$ cat config.mk
export PLATFORM = asap7
export DESIGN_NAME = alarm_ring_ctrl
export DESIGN_NICKNAME = d
export VERILOG_FILES = /design/src/rtl/alarm_pkg.sv /design/src/rtl/alarm_channel.sv /design/src/rtl/alarm_ring_ctrl.sv
export SDC_FILE = /design/constraint.sdc
export NUM_CORES = 1
export LEC_CHECK = 0
export BUFFER_PORTS_ARGS = -buffer_cell BUFx2_ASAP7_75t_R
export CAP_MARGIN = 20
export CORE_MARGIN = 1
export CORE_UTILIZATION = 50
export CORNER = TC
export DETAILED_ROUTE_END_ITERATION = 10
export GPL_TIMING_DRIVEN = 0
export PLACE_DENSITY_LB_ADDON = 0.3
export SETUP_SLACK_MARGIN = 30.0
export SLEW_MARGIN = 20
export SYNTH_ARGS = -nofsm -noshare
export SYNTH_HDL_FRONTEND = slang
export SYNTH_SLANG_ARGS = --single-unit
export TNS_END_PERCENT = 1
$ cat constraint.sdc
# times in ps, capacitances in fF
create_clock -name CLK_100M -period 800 [get_ports CLK_100M]
set_input_delay 160 -clock CLK_100M [delete_from_list [all_inputs] [get_ports CLK_100M]]
set_output_delay 160 -clock CLK_100M [all_outputs]
set_load 5 [all_outputs]
$ cat src/rtl/alarm_pkg.sv
// Shared types, widths and BCD conversion helpers for the alarm controller.
package alarm_pkg;

    typedef enum logic [1:0] {
        ST_IDLE   = 2'd0,
        ST_RING   = 2'd1,
        ST_SNOOZE = 2'd2
    } alarm_state_t;

    localparam int HOUR_W = 5;
    localparam int MIN_W  = 6;

    // Operands are widened to the result width before the multiply so the tens digit cannot overflow.
    function automatic logic [HOUR_W-1:0] bcd_to_hour(input logic [1:0] tens, input logic [3:0] units);
        return ({3'b000, tens} * 5'd10) + {1'b0, units};
    endfunction

    function automatic logic [MIN_W-1:0] bcd_to_minute(input logic [2:0] tens, input logic [3:0] units);
        return ({3'b000, tens} * 6'd10) + {2'b00, units};
    endfunction

endpackage

$ cat src/rtl/alarm_channel.sv
// One alarm channel: match edge detect, IDLE/RING/SNOOZE FSM and seconds counter.
module alarm_channel
    import alarm_pkg::*;
#(
    parameter int RING_SEC   = 60,
    parameter int SNOOZE_SEC = 300
) (
    input  logic clk,
    input  logic rst_n,
    input  logic sec_tick,
    input  logic match,
    input  logic enable,
    input  logic ack,
    input  logic snooze,
    output logic ringing,
    output logic snoozing
);

    localparam int MAX_SEC = (RING_SEC > SNOOZE_SEC) ? RING_SEC : SNOOZE_SEC;
    localparam int CNT_W   = (MAX_SEC > 1) ? $clog2(MAX_SEC + 1) : 1;

    alarm_state_t     state;
    logic [CNT_W-1:0] sec_cnt;
    logic             match_q;
    logic             trigger;

    assign trigger = match && !match_q;

    // match_q comes out of reset high so a setpoint already matching at release does not ring.
    always_ff @(posedge clk or negedge rst_n) begin
        if (!rst_n) begin
            state    <= ST_IDLE;
            sec_cnt  <= '0;
            match_q  <= 1'b1;
            ringing  <= 1'b0;
            snoozing <= 1'b0;
        end else begin
            match_q <= match;
            if (!enable) begin
                state    <= ST_IDLE;
                sec_cnt  <= '0;
                ringing  <= 1'b0;
                snoozing <= 1'b0;
            end else begin
                case (state)
                    ST_IDLE: begin
                        if (trigger) begin
                            state   <= ST_RING;
                            sec_cnt <= CNT_W'(RING_SEC);
                            ringing <= 1'b1;
                        end
                    end
                    ST_RING: begin
                        if (ack) begin
                            state   <= ST_IDLE;
                            sec_cnt <= '0;
                            ringing <= 1'b0;
                        end else if (snooze) begin
                            state    <= ST_SNOOZE;
                            sec_cnt  <= CNT_W'(SNOOZE_SEC);
                            ringing  <= 1'b0;
                            snoozing <= 1'b1;
                        end else if (sec_tick) begin
                            if (sec_cnt <= CNT_W'(1)) begin
                                state   <= ST_IDLE;
                                sec_cnt <= '0;
                                ringing <= 1'b0;
                            end else begin
                                sec_cnt <= sec_cnt - CNT_W'(1);
                            end
                        end
                    end
                    ST_SNOOZE: begin
                        if (ack) begin
                            state    <= ST_IDLE;
                            sec_cnt  <= '0;
                            snoozing <= 1'b0;
                        end else if (trigger || (sec_tick && sec_cnt <= CNT_W'(1))) begin
                            state    <= ST_RING;
                            sec_cnt  <= CNT_W'(RING_SEC);
                            ringing  <= 1'b1;
                            snoozing <= 1'b0;
                        end else if (sec_tick) begin
                            sec_cnt <= sec_cnt - CNT_W'(1);
                        end
                    end
                    default: begin
                        state    <= ST_IDLE;
                        sec_cnt  <= '0;
                        ringing  <= 1'b0;
                        snoozing <= 1'b0;
                    end
                endcase
            end
        end
    end

endmodule

$ cat src/rtl/alarm_ring_ctrl.sv
// Multi-channel alarm controller: time conversion, per-channel FSMs, LED blink and optional chime.
// Define HOURLY_CHIME_EN to build the hourly chime; otherwise chime is tied low.
module alarm_ring_ctrl
    import alarm_pkg::*;
#(
    parameter int NUM_ALARMS = 4,
    parameter int CLK_HZ     = 100_000_000,
    parameter int BLINK_HZ   = 2,
    parameter int RING_SEC   = 60,
    parameter int SNOOZE_SEC = 300,
    parameter int CHIME_SEC  = 2
) (
    input  logic                         CLK_100M,
    input  logic                         RST_N,
    input  logic [1:0]                   hour_high,
    input  logic [3:0]                   hour_low,
    input  logic [2:0]                   minute_high,
    input  logic [3:0]                   minute_low,
    input  logic                         sec_tick,
    input  logic [HOUR_W*NUM_ALARMS-1:0] alarm_hour,
    input  logic [MIN_W*NUM_ALARMS-1:0]  alarm_min,
    input  logic [NUM_ALARMS-1:0]        alarm_en,
    input  logic                         ack,
    input  logic                         snooze,
    output logic [NUM_ALARMS-1:0]        ringing,
    output logic [NUM_ALARMS-1:0]        snoozing,
    output logic                         blink,
    output logic                         chime
);

    localparam int HALF_PERIOD = CLK_HZ / (2 * BLINK_HZ);
    localparam int PH_W        = (HALF_PERIOD > 1) ? $clog2(HALF_PERIOD) : 1;

    logic [HOUR_W-1:0]     hour;
    logic [MIN_W-1:0]      minute;
    logic [NUM_ALARMS-1:0] match;
    logic                  any_ringing;
    logic                  ringing_d;
    logic [PH_W-1:0]       phase;

    assign hour        = bcd_to_hour(hour_high, hour_low);
    assign minute      = bcd_to_minute(minute_high, minute_low);
    assign any_ringing = |ringing;

    for (genvar i = 0; i < NUM_ALARMS; i++) begin : g_chan
        assign match[i] = alarm_en[i]
                       && (hour == alarm_hour[HOUR_W*i +: HOUR_W])
                       && (minute == alarm_min[MIN_W*i +: MIN_W]);

        alarm_channel #(
            .RING_SEC   (RING_SEC),
            .SNOOZE_SEC (SNOOZE_SEC)
        ) u_chan (
            .clk      (CLK_100M),
            .rst_n    (RST_N),
            .sec_tick (sec_tick),
            .match    (match[i]),
            .enable   (alarm_en[i]),
            .ack      (ack),
            .snooze   (snooze),
            .ringing  (ringing[i]),
            .snoozing (snoozing[i])
        );
    end

    // Blink starts lit on the first ringing cycle, then toggles every HALF_PERIOD clocks.
    always_ff @(posedge CLK_100M or negedge RST_N) begin
        if (!RST_N) begin
            blink     <= 1'b0;
            ringing_d <= 1'b0;
            phase     <= '0;
        end else begin
            ringing_d <= any_ringing;
            if (!any_ringing) begin
                blink <= 1'b0;
                phase <= '0;
            end else if (!ringing_d) begin
                blink <= 1'b1;
                phase <= '0;
            end else if (phase == PH_W'(HALF_PERIOD - 1)) begin
                blink <= ~blink;
                phase <= '0;
            end else begin
                phase <= phase + PH_W'(1);
            end
        end
    end

`ifdef HOURLY_CHIME_EN
    localparam int CH_W = (CHIME_SEC > 1) ? $clog2(CHIME_SEC + 1) : 1;

    logic [MIN_W-1:0] minute_q;
    logic [MIN_W-1:0] minute_qq;
    logic [CH_W-1:0]  chime_cnt;

    // A ringing alarm cancels any chime in progress.
    always_ff @(posedge CLK_100M or negedge RST_N) begin
        if (!RST_N) begin
            minute_q  <= '0;
            minute_qq <= '0;
            chime_cnt <= '0;
            chime     <= 1'b0;
        end else begin
            minute_q  <= minute;
            minute_qq <= minute_q;
            if (any_ringing) begin
                chime_cnt <= '0;
                chime     <= 1'b0;
            end else if (minute_q == '0 && minute_qq != '0) begin
                chime_cnt <= CH_W'(CHIME_SEC);
                chime     <= 1'b1;
            end else if (sec_tick && chime_cnt != '0) begin
                chime_cnt <= chime_cnt - CH_W'(1);
                if (chime_cnt == CH_W'(1)) begin
                    chime <= 1'b0;
                end
            end
        end
    end
`else
    assign chime = 1'b0;
`endif

endmodule

==> reports/summary.md, run 1 <==
Synthesis produced a netlist whose cell count is 698. The most critical setup path has its startpoint at minute_high[0]. Summed over all failing endpoints, the final setup total negative slack is 0 ps. The number of synthesis warnings was 1. The final number of max-transition violations is 0.

Clock tree synthesis inserted a total of 9 buffers. The tool flagged a number of max-cap violations equal to 0. The average detailed-routed wire length per instance works out to 1.879 um. The die covers 244.7 sq um. The tools report the library cell used as clock root buffer as BUFx4.

The signal on the critical path passes through BUFx2, AND2x2, FAx1, XNOR2x2, OR4x1, OR4x1, OR5x1, OR3x1, BUFx2, AOI21x1, NAND2x1, OAI22x1. The tools report the initial cell density of the core as 0.5067. Buffers inserted to repair hold after CTS numbered 0. Once the clock tree was built, the resizer swapped 0 gates to a different size. Post-route minimum period: 641.1 ps. Clock-pin slew was measured on the worst setup and hold paths at 26 ps. STA classifies the critical path endpoint as a flop. For this run, design rule violations remaining after detail routing come to 0.

The ratio of total power to cell area was 4570 nW/um^2; the aggregate routed wire length was 1.815 mm. The library cell used most frequently in the layout, excluding fill and tap cells, is BUFx2. The netlist uses 37 different library cells. The run finished with clean final reports.

Entering global routing, the biggest net connects 36 pins. The aggregate global-route resource usage came out at 0.09206. In this run the worst setup path terminates at g_chan[0].u_chan.sec_cnt[5].

The synthesized design contains 83 register bits. The run gives 74.30 nW as the reported leakage power. The signal arrival time at the worst endpoint was 686 ps. STA classifies the critical path startpoint as an input pin. The largest single stage delay on the critical path is 108 ps.

The library cells used most frequently in the layout, excluding fill and tap cells, are 99 x BUFx2, 83 x DFFASRHQNx1, 83 x TIEHIx1. In this run the core area contains 50 standard-cell rows. No sink is reached through more buffers than the 2 on the longest clock path. The worst slew margin relative to its limit came out at 0.5544. Together, buffers and inverters on the worst path number 2. Routability-driven placement finished with a final weighted congestion of 0.5689.

The tree built by TritonCTS fans out to 83 sinks. At the worst endpoint, the required time is 845 ps. The post-synth design cell area was 93.08 sq um; the number of port buffers was 68.

The highest ir drop seen on vdd came out at 1.446 mV. The total area inside the core boundary comes to 183.7 sq um. The proportion of synthesized chip area in sequential cells came out at 0.3380. The worst-margin pin slew is 142.6 ps, and the post-synthesis to final-layout area growth is 14.90%.

The slowest stage of the critical path is the FAx1 cell. Between clock sinks in the finished design, the worst skew comes to 4.800 ps. Clock latency on the worst-skew pair, taken at its later pin, is 67 ps. Fraction of final layout cells sized beyond drive strength 1: 0.3326.

The total grt overflow was 0; the final cell utilization of the core was 0.5821. The final worst-path cycle share is 0.8013, and the number of buffers inserted to repair setup after CTS is 0. The tools report the initial DRC count as 148. After detailed routing, the number of vias per cell comes to 7.154. Based on the critical path, the design can be clocked at up to 1.560 GHz.

The average instance area after synthesis was 0.1334 sq um. Once detail routing completed, the nets flagged for antenna violations numbered 0. For the via count of the first global-routing pass, the log shows 6199. The worst setup path is of the input pin to flop kind. For this run, the post-layout net count is 931. The number of cells on the critical path is 12, and the maximum net fanout on the critical path is 10. Setup repair after global routing left no endpoint under its margin. TritonCTS built the clock tree.

The tools report the wire length of the first global-routing pass as 2.962 mm. The logs give 4 for the number of detailed-routing iterations run before antenna repair and 3 for the H-tree depth reported by CTS. The tools report the detailed-route via count as 6911. Setup violations remaining at the end of the flow were counted as 0. The half-perimeter wire length after placement is 1.432 mm. The endpoint identified for the worst register-to-register timing path is phase[22]. The width of the die was 15.64 um; the number of endpoints with negative hold slack in the final report was 0. Type of the tightest min-delay check: flop to flop. The register-to-register setup slack is 321 ps. Grouping stages by cell kind, the critical path spends the most delay in simple AND/OR/NAND/NOR gates. For the worst flop-to-flop path, the logic depth is 9.

Measured along the y axis, the die boundary spans 15.64 um. The worst register-to-register path begins at phase[1]. Pin placement for this block handled 76 I/O pins. The repair_antennas step left the layout with diodes totalling 0.
==> metrics by stage <==
stage	std cells	worst slack (ps)	hold WS, ps	total power [mW]	instance area (sq um)
after floorplan	780	137.9	54.10	0.3745	96.67
after global placement	948	85.34	57.25	0.4095	104.5
after detailed placement	950	85.70	56.32	0.4119	105.2
after CTS	966	156.5	56.61	0.4891	106.9
after global routing	966	142.5	56.96	0.5083	106.9
final	966	158.9	56.35	0.4887	106.9
==> where the power goes <==
group / leakage [nW] / internal, mW / switching (mW)
sequential: 12.6 / 0.116 / 0.0266
combinational: 59.6 / 0.137 / 0.130
clock: 2.13 / 0.0328 / 0.0455
==> synth_stat cells <==
| library cell | number | area share |
|---|---|---|
| AO211x2 | 3 | 0.0075 |
| XOR2x2 | 25 | 0.043 |
| OA21x2 | 30 | 0.033 |
| OA22x2 | 3 | 0.0047 |
| NAND2x1 | 45 | 0.042 |
| AO21x1 | 50 | 0.047 |
| AND3x1 | 56 | 0.053 |
| AO22x1 | 18 | 0.025 |
| AO32x1 | 4 | 0.0050 |
| OA31x2 | 1 | 0.0023 |
| OR5x1 | 8 | 0.010 |
| NOR2x1 | 23 | 0.022 |
| OR3x1 | 30 | 0.028 |
| AND5x1 | 9 | 0.011 |
| NOR3x1 | 1 | 0.0017 |
| FAx1 | 4 | 0.0088 |
| AO221x1 | 5 | 0.0078 |
| AND2x2 | 46 | 0.043 |
| XNOR2x2 | 42 | 0.072 |
| OR2x2 | 7 | 0.0066 |
| BUFx3 | 1 | 0.00094 |
| TIELOx1 | 1 | 0.00047 |
| AND4x1 | 20 | 0.022 |
| OA211x2 | 10 | 0.013 |
| TIEHIx1 | 1 | 0.00047 |
| AOI211x1 | 1 | 0.0019 |
| AOI21x1 | 11 | 0.014 |
| BUFx2 | 31 | 0.024 |
| INVx1 | 72 | 0.034 |
| AOI22x1 | 9 | 0.014 |
| MAJx2 | 2 | 0.0028 |
| AO31x2 | 1 | 0.0025 |
| NAND3x1 | 1 | 0.0017 |
| OAI22x1 | 12 | 0.019 |
| OR4x1 | 17 | 0.019 |
| OAI21x1 | 15 | 0.019 |
| DFFASRHQNx1 | 83 | 0.34 |
==> flip-flops by register name (all words and copies together) (netlist names) <==
| register | count |
|---|---|
| blink | 1 |
| g_chan.u_chan.match_q | 4 |
| g_chan.u_chan.ringing | 4 |
| g_chan.u_chan.sec_cnt | 36 |
| g_chan.u_chan.snoozing | 4 |
| g_chan.u_chan.state | 8 |
| phase | 25 |
| ringing_d | 1 |
==> kinds of logic (layout without fill, tap and decap cells) <==
kind of cell / count (synthesis) / count (layout) / share of synthesized area
AOI/OAI and AO/OA: 173 / 173 / 0.2151
xor gates and xnor gates: 67 / 67 / 0.1154
adders and majority gates: 6 / 6 / 0.01159
buffers and inverters: 104 / 190 / 0.05905
DFF: 83 / 83 / 0.3380
other: 2 / 84 / 0.0009398
and+or+nand+nor: 263 / 263 / 0.2599
==> worst min-delay path by stage <==
stage / from / endpoint / depth (start not counted)
final: g_chan[0].u_chan.sec_cnt[7] / g_chan[0].u_chan.sec_cnt[7] / 1
after global routing: g_chan[0].u_chan.sec_cnt[7] / g_chan[0].u_chan.sec_cnt[7] / 1
after CTS: g_chan[0].u_chan.sec_cnt[7] / g_chan[0].u_chan.sec_cnt[7] / 1
after detailed placement: g_chan[0].u_chan.sec_cnt[7] / g_chan[0].u_chan.sec_cnt[7] / 1
after global placement: g_chan[0].u_chan.sec_cnt[7] / g_chan[0].u_chan.sec_cnt[7] / 1
after floorplan: g_chan[0].u_chan.sec_cnt[7] / g_chan[0].u_chan.sec_cnt[7] / 1
==> worst register-to-register path: stages (launching register included) <==
cell and delay (ps):
DFFASRHQNx1 77, OR5x1 72, OR5x1 63, OR2x2 36, OR4x1 59, OR3x1 36
BUFx3 26, OR5x1 55, NAND2x1 13, OA211x2 28
==> per-layer routing <==
layer  up-vias  global-route usage  share of wire  routed length, um
M6           0                   0              0                  0
M4          32             0.04041           0.12                212
M5           0             0.02494          0.021                 38
M2        3810              0.2095           0.38                689
M7           -                   0              0                  0
M3         380              0.1773           0.48                874
M1        2689                   -              -                  -
==> area by class of cell <==
class	count	area [sq um]
clock inverters	4	0.4082
tie cells	84	3.674
plain buffers	32	2.347
well taps	100	2.916
clock buffers	12	1.341
repair buffers	70	5.613
multi-input cells	509	56.03
inverters	72	3.149
fillers	1042	76.76
flip-flops and latches	83	31.46
No activity file was read; power rests on OpenSTA's default activity.
==> run 2: changes to the inputs <==
Clock period 800 ps to 520 ps, I/O delays scaled along.
==> run 2 against run 1 <==
Net effect: utilization is 0.99 points higher; non-clock buffer count rose by 14; clock skew decreased by 0.59 ps; sequential power increased by 54%; clock power up 48%; sequential cell count is the same; design area grew 1.7%; wire length grew 0.99%; via count up 0.58%.
==> reports/summary.md, run 2 (synthesis gave the netlist of run 1 again) <==
Between clock sinks in the finished design, the worst skew comes to 4.213 ps. The post-route antenna net violation count is 0, and the count of buffer and inverter cells on the critical path is 4. Summed over all nets, the switching power comes to 305.4 uW. In this run the clock root is driven by a BUFx4. The worst slew margin relative to its limit came out at 0.6868. The tools report the number of endpoints with negative hold slack in the final report as 0. TritonCTS created 9 clock buffers. The ratio of total power to cell area was 6983 nW/um^2; the cell count of the worst reg-to-reg path was 9. The pre-antenna-repair detailed-routing pass consisted of 4 iterations.

STA classifies the critical path startpoint as an input pin. Input and output buffers added on the ports amount to 68. Part of the power in the clock network: 0.153.

TritonCTS built the clock tree. The post-synthesis to final-layout area growth is 16.85%, and the width of the die is 15.64 um. The worst path in the final design needs a cycle of 486.4 ps, including I/O delays and setup.

Combinational share of power: 0.557. The critical path class was input pin to flop. The global placer's final weighted congestion was 0.5732; the number of setup violations in the final report was 0.

The logs give 6410 for the via count of the first global-routing pass and 2 for the number of buffers between clock root and the deepest sink. Max-cap violations in this run came to 0. Walking the worst path, the cells encountered are BUFx2, BUFx6f, XNOR2x2, FAx1, BUFx3, XOR2x2, OR4x1, OR4x1, OR3x1, OA31x2, BUFx3, NOR2x1, OA211x2, AO21x1. For the required time of the critical path, the log shows 566 ps. The flow ran to the end, and the final reports show no timing, DRC or antenna violations. The net switching share of the total power came out at 0.4021. The routed design has 1.833 mm of wire.

Signal arrival time at the worst endpoint: 533 ps. The largest individual stage delay along the critical path comes from the cell FAx1. The top cell types in the final layout, fill and taps aside, are 92 x BUFx2, 83 x DFFASRHQNx1, 83 x TIEHIx1. After detailed routing, the number of remaining DRC violations is 0.

The final cell utilization of the core was 0.5921; the floorplan core area was 183.7 sq um. The tools report the wire length of the first global-routing pass as 3.013 mm. The aggregate global-route resource usage was 0.09307; the number of flip-flops in the largest register was 36. Setup repair after global routing could not meet its margin everywhere.

The largest register by flop count is g_chan.u_chan.sec_cnt. The worst-margin pin slew came out at 100.2 ps. The clock transition at the register clock pins on the worst setup and hold paths after CTS came out at 24 ps.

The die height works out to 15.64 um. Using the TritonRoute via totals, the vias-per-cell ratio works out to 7.115. The cell row count was 50. The final worst-path cycle share came out at 0.9354. For this run, the post-layout net count is 945. In the final layout, the registers with the most flip-flops are g_chan.u_chan.sec_cnt: 36 flops, phase: 25 flops, g_chan.u_chan.state: 8 flops. The floorplan step defined a die boundary enclosing 244.7 sq um. The H-tree was split into 3 levels. The highest ir drop seen on vdd is 2.126 mV, and the reported leakage power is 77.64 nW. The HPWL after detailed placement is 1.439 mm. Highest clock rate: 2.056 GHz. Broken down by cell family, the worst path's largest delay share belongs to simple AND/OR/NAND/NOR gates.

The logs give 0 for the final number of max-transition violations and 0.5067 for the initial cell density of the core. After detailed routing, the average wire length per cell comes to 1.876 um. Entering global routing, the biggest net connects 37 pins. The total I/O pin count is 76, and the total internal power is 454.0 uW. Counting every sink on the clock net gives 83.

The share of power burned in registers was 0.290; the delay of the slowest cell on the worst path was 44 ps. Maximum net fanout on the critical path: 10. The critical path crosses 14 cells after its start point. Leaving out fill and tap cells, the most frequent cell in the layout is BUFx2. The clock reaches the later pin of the worst-skew pair after 64 ps. The fraction of final layout cells sized beyond drive strength 1 is 0.3444, and the total inserted antenna cells is 0. The detailed router finished its first iteration with 193 violations.

The worst hold path belongs to the class input pin to asynchronous set/reset pin. The total overflow left after global routing is 0. The worst setup path is captured at a flop. The routed layout has 6951 vias. Final hold analysis gives a worst-case slack of 42.80 ps.
[run 2: final cells by class]
type | count | area, sq um
fill | 967 | 74.94
sequential | 83 | 31.46
multi-input combinational | 509 | 56.24
clock inverter | 1 | 0.08748
clock buffer | 12 | 1.502
tie | 84 | 3.674
inverter | 72 | 3.149
timing repair buffer | 84 | 6.955
buffer | 32 | 2.785
tap | 100 | 2.916
[run 2: worst reg2reg max path, stage delays in order (launching register included)]
cell and delay (ps):
DFFASRHQNx1 76, OR5x1 72, OR5x1 64, OR2x2 36, OR4x1 58, OR3x1 36, BUFx3 26, OR5x1 55
NAND2x1 13, OA211x2 27
[run 2: per-layer routing]
layer,routed length (um),GRT usage,up-vias
M2,682,0.2076,3882
M4,191,0.03526,20
M7,0,0,-
M6,0,0,0
M1,-,-,2714
M5,24,0.02042,0
M3,935,0.1905,335
[run 2: per-stage QoR]
step	total power [mW]	worst slack (ps)	area, sq um	setup TNS, ps	instances
after global placement	0.6325	-95.40	105.0	-2994	948
final	0.7595	33.58	108.8	0	977
after floorplan	0.5785	-38.64	97.10	-1067	780
after global routing	0.7915	24.28	108.8	0	977
after CTS	0.7564	27.53	108.0	0	971
after detailed placement	0.6367	-98.08	105.6	-3142	950
[run 2: worst paths after layout]
check                      slack [ps]                          end                   startpoint
hold reg to reg                    55  g_chan[0].u_chan.sec_cnt[7]  g_chan[0].u_chan.sec_cnt[7]
min in group CLK_100M              55  g_chan[0].u_chan.sec_cnt[7]  g_chan[0].u_chan.sec_cnt[7]
setup reg to reg                   43                    phase[22]                     phase[1]
max in group asynchronous         389     g_chan[2].u_chan.match_q                        RST_N
hold / removal                     43  g_chan[0].u_chan.sec_cnt[6]                        RST_N
setup / recovery                   34  g_chan[1].u_chan.sec_cnt[4]               minute_high[2]
[run 2: power groups by stage]
stage / Clock [mW] / Sequential, mW / Combinational [mW]
after floorplan: 0 / 0.218 / 0.361
after global placement: 0 / 0.224 / 0.408
after detailed placement: 0 / 0.224 / 0.413
after CTS: 0.118 / 0.220 / 0.419
final: 0.116 / 0.220 / 0.423
after global routing: 0.124 / 0.223 / 0.444
[run 2: repair_timing]
action	4_1_cts	5_1_grt
setup endpoints to repair	43	24
setup buffers	8	6
gates resized for setup	1	5
pin swaps	4	7
hold buffers	0	0
==> run 3: changes to the inputs <==
Settings changed: BUFFER_PORTS_ARGS -buffer_cell BUFx2_ASAP7_75t_R to default, DONT_BUFFER_PORTS from default to 1.
==> run 3 against run 2 <==
Net effect: global-route usage about the same; clock power is 8% higher; utilization down 3.4 points; cell count is 7.6% lower; sequential power barely moved; critical endpoint is now g_chan[3].u_chan.sec_cnt[6]; highest routed layer unchanged.
==> reports/summary.md, run 3 (synthesis gave the netlist of run 1 again) <==
The tools report the share of power burned in registers as 0.296. Worst reg2reg path startpoint: phase[1]. The aggregate routed wire length came out at 1.849 mm.

The total internal power came out at 440.0 uW. At the later pin of the worst-skew pair, clock insertion delay measures 65 ps. The net count of the finished layout is 868. Clock skew on the completed layout was measured at 4.711 ps. On the worst path, the slowest cell contributes a delay of 79 ps.

Number of cells on the critical path: 12. The fraction of final layout cells sized beyond drive strength 1 is 0.2839, and the required time of the critical path is 567 ps. STA classifies the critical path startpoint as an input pin.

Once detail routing completed, the nets flagged for antenna violations numbered 0. The average detailed-routed wire length per instance is 2.048 um. Hold slack: 12.35 ps. For the highest ir drop seen on vdd, the log shows 2.312 mV.

The first global-routing pass estimated 3.002 mm of wire. The number of buffers between clock root and the deepest sink was 2; the area of all sequential standard cells was 31.46 sq um. Counting every sink on the clock net gives 83. The detailed-route via count was 6768; the net switching share of the total power was 0.4091. For the initial cell density of the core, the log shows 0.5067. The cell type of the slowest stage on the worst timing path was FAx1. The number of CTS-inserted buffers is 9.

Port buffering added 0 buffers. For the final number of max-transition violations, the log shows 0. In this run the worst path has a maximum fanout of 7. The tools report the number of endpoints with negative hold slack in the final report as 0. The pre-antenna-repair detailed-routing pass consisted of 4 iterations. The region available for standard cell placement spans 183.7 sq um. The cell that appears most often on the critical path is AND2x2.

Measured in cells, the most critical reg-to-reg path has a length of 9. Global routing finished with a remaining overflow of 0. The type of the tightest min-delay check is input pin to asynchronous set/reset pin. The post-route minimum period was 485.2 ps. Kind of cell adding the most delay to the critical path: simple AND/OR/NAND/NOR gates. The most critical setup path has its endpoint at g_chan[3].u_chan.sec_cnt[6].

For this design the total switching power over the nets is 304.6 uW. Via count of the first global-routing pass: 6250. During I/O placement, the number of pins put on the boundary was 76.

The final worst-path cycle share came out at 0.9330. Setup repair after global routing could not meet its margin everywhere. The worst slew margin relative to its limit was 0.6956.

The reported leakage power came out at 70.35 nW. The placed instances occupy a cell area of 100.0 sq um. 0 antenna diodes ended up in the layout.

In this run the core area contains 50 standard-cell rows. The register with the most flip-flops in the layout has 36 of them. The run gives 532 ps as the signal arrival time at the worst endpoint. Relative to the synthesized area, the layout overhead comes to 10.18%.

The global placer's final weighted congestion is 0.6002. The library cell used as clock root buffer is BUFx4. The largest register by flop count was g_chan.u_chan.sec_cnt. For the max capacitance violation total, the log shows 0. Tracing the worst setup path back leads to its startpoint at hour_low[1].

The multi-input combinational cells in the finished layout cover a total of 56.18 sq um. The tools report the maximum number of pins on one net before global-route repair as 84. After legalization and detailed placement, the total HPWL measured 1.442 mm. Total routed wire length on the M2 layer: 648 um. The first routing iteration left 181 violations. In this run the horizontal extent of the chip is 15.64 um.

The count of buffer and inverter cells on the critical path was 1; the number of buffers added to fix hold violations after cts was 0. The die is 15.64 um tall. For this run, the top clock speed supported by timing is 2.061 GHz. Power spread over the standard cell area amounts to 7262 nW/um^2. The logs give 0.537 for the combinational share of power and 0 for the DRC violation count after routing.

The aggregate global-route resource usage is 0.09298. For the number of setup violations in the final report, the log shows 0. The M4 wire length was 213 um. In the layout the commonest cells are 83 x DFFASRHQNx1, 83 x TIEHIx1, 72 x INVx1. Counting the fill cells in the layout gives 958.

The floorplan step defined a die boundary enclosing 244.7 sq um. The M3 layer wire length in the routed design came out at 952 um. The part of the power in the clock network was 0.167.

Endpoint type of the worst setup path: a flop. After clock tree synthesis, the clock-pin slew on the worst setup and hold paths is 27 ps. The signal on the critical path passes through AND2x2, FAx1, FAx1, BUFx3, XNOR2x2, AND3x1, AND5x1, AND3x1, AO22x1, AND2x2, AND2x2, AO22x1. In the routed layout, each cell is associated on average with a via count of 7.495. The run finished with clean final reports. The tools report the critical register-to-register path endpoint as phase[22].

The largest registers in the layout are g_chan.u_chan.sec_cnt: 36 flops, phase: 25 flops, g_chan.u_chan.state: 8 flops. For the pin with the worst max-slew slack, the measured transition is 97.42 ps. Highest metal layer used by the detailed router: M5. The finished cells cover 102.6 sq um.

The worst register-to-register path has a setup slack of 41 ps. The critical path is of the input pin to flop type. TritonCTS built the clock tree.

H-tree depth reported by CTS: 3.
-- run 3: how the worst min path moves through the flow --
stage | to | cells past startpoint
detailed placement | g_chan[0].u_chan.sec_cnt[7] | 1
global placement | g_chan[0].u_chan.sec_cnt[7] | 1
global route | phase[10] | 0
finish | phase[9] | 0
CTS | phase[9] | 0
floorplan | g_chan[0].u_chan.sec_cnt[7] | 1
-- run 3: power groups by stage --
| stage | combinational (mW) | sequential (mW) | clock (mW) |
|---|---|---|---|
| after global placement | 0.387 | 0.223 | 0 |
| after detailed placement | 0.393 | 0.224 | 0 |
| after global routing | 0.417 | 0.223 | 0.133 |
| after floorplan | 0.361 | 0.218 | 0 |
| final | 0.400 | 0.220 | 0.125 |
| after CTS | 0.398 | 0.220 | 0.126 |
-- run 3: repair_timing --
| item | 4_1_cts | 5_1_grt |
|---|---|---|
| setup buffers | 7 | 0 |
| pin swaps | 4 | 2 |
| hold endpoints to repair | 0 | 0 |
| gates resized for setup | 0 | 1 |
| endpoints found under the setup margin | 41 | 17 |
-- run 3: per-layer routing --
| metal | GRT usage | up-vias |
|---|---|---|
| M1 | - | 2563 |
| M2 | 0.1978 | 3783 |
| M3 | 0.1922 | 391 |
| M4 | 0.03912 | 31 |
| M5 | 0.02444 | 0 |
| M6 | 0 | 0 |
| M7 | 0 | - |
-- run 3: cell type report --
cell class / count / area share
multi-input combinational: 509 / 0.5478
sequential: 83 / 0.3068
tie: 84 / 0.03583
inverter: 72 / 0.03071
tap: 100 / 0.02843
buffer: 32 / 0.02587
clock buffer: 12 / 0.01436
timing repair buffer: 7 / 0.006540
clock inverter: 4 / 0.003696
-- run 3: stage by stage --
stage	worst slack (ps)	utilization	power (mW)	cells	setup TNS [ps]
2_1_floorplan	-38.64	-	0.5785	780	-1067
3_3_place_gp	-82.36	0.5444	0.6105	880	-2602
3_5_place_dp	-85.74	0.5444	0.6176	880	-2688
4_1_cts	32.51	0.5582	0.7446	903	0
5_1_grt	27.77	0.5583	0.7724	903	0
6_report	34.83	0.5583	0.7448	903	0
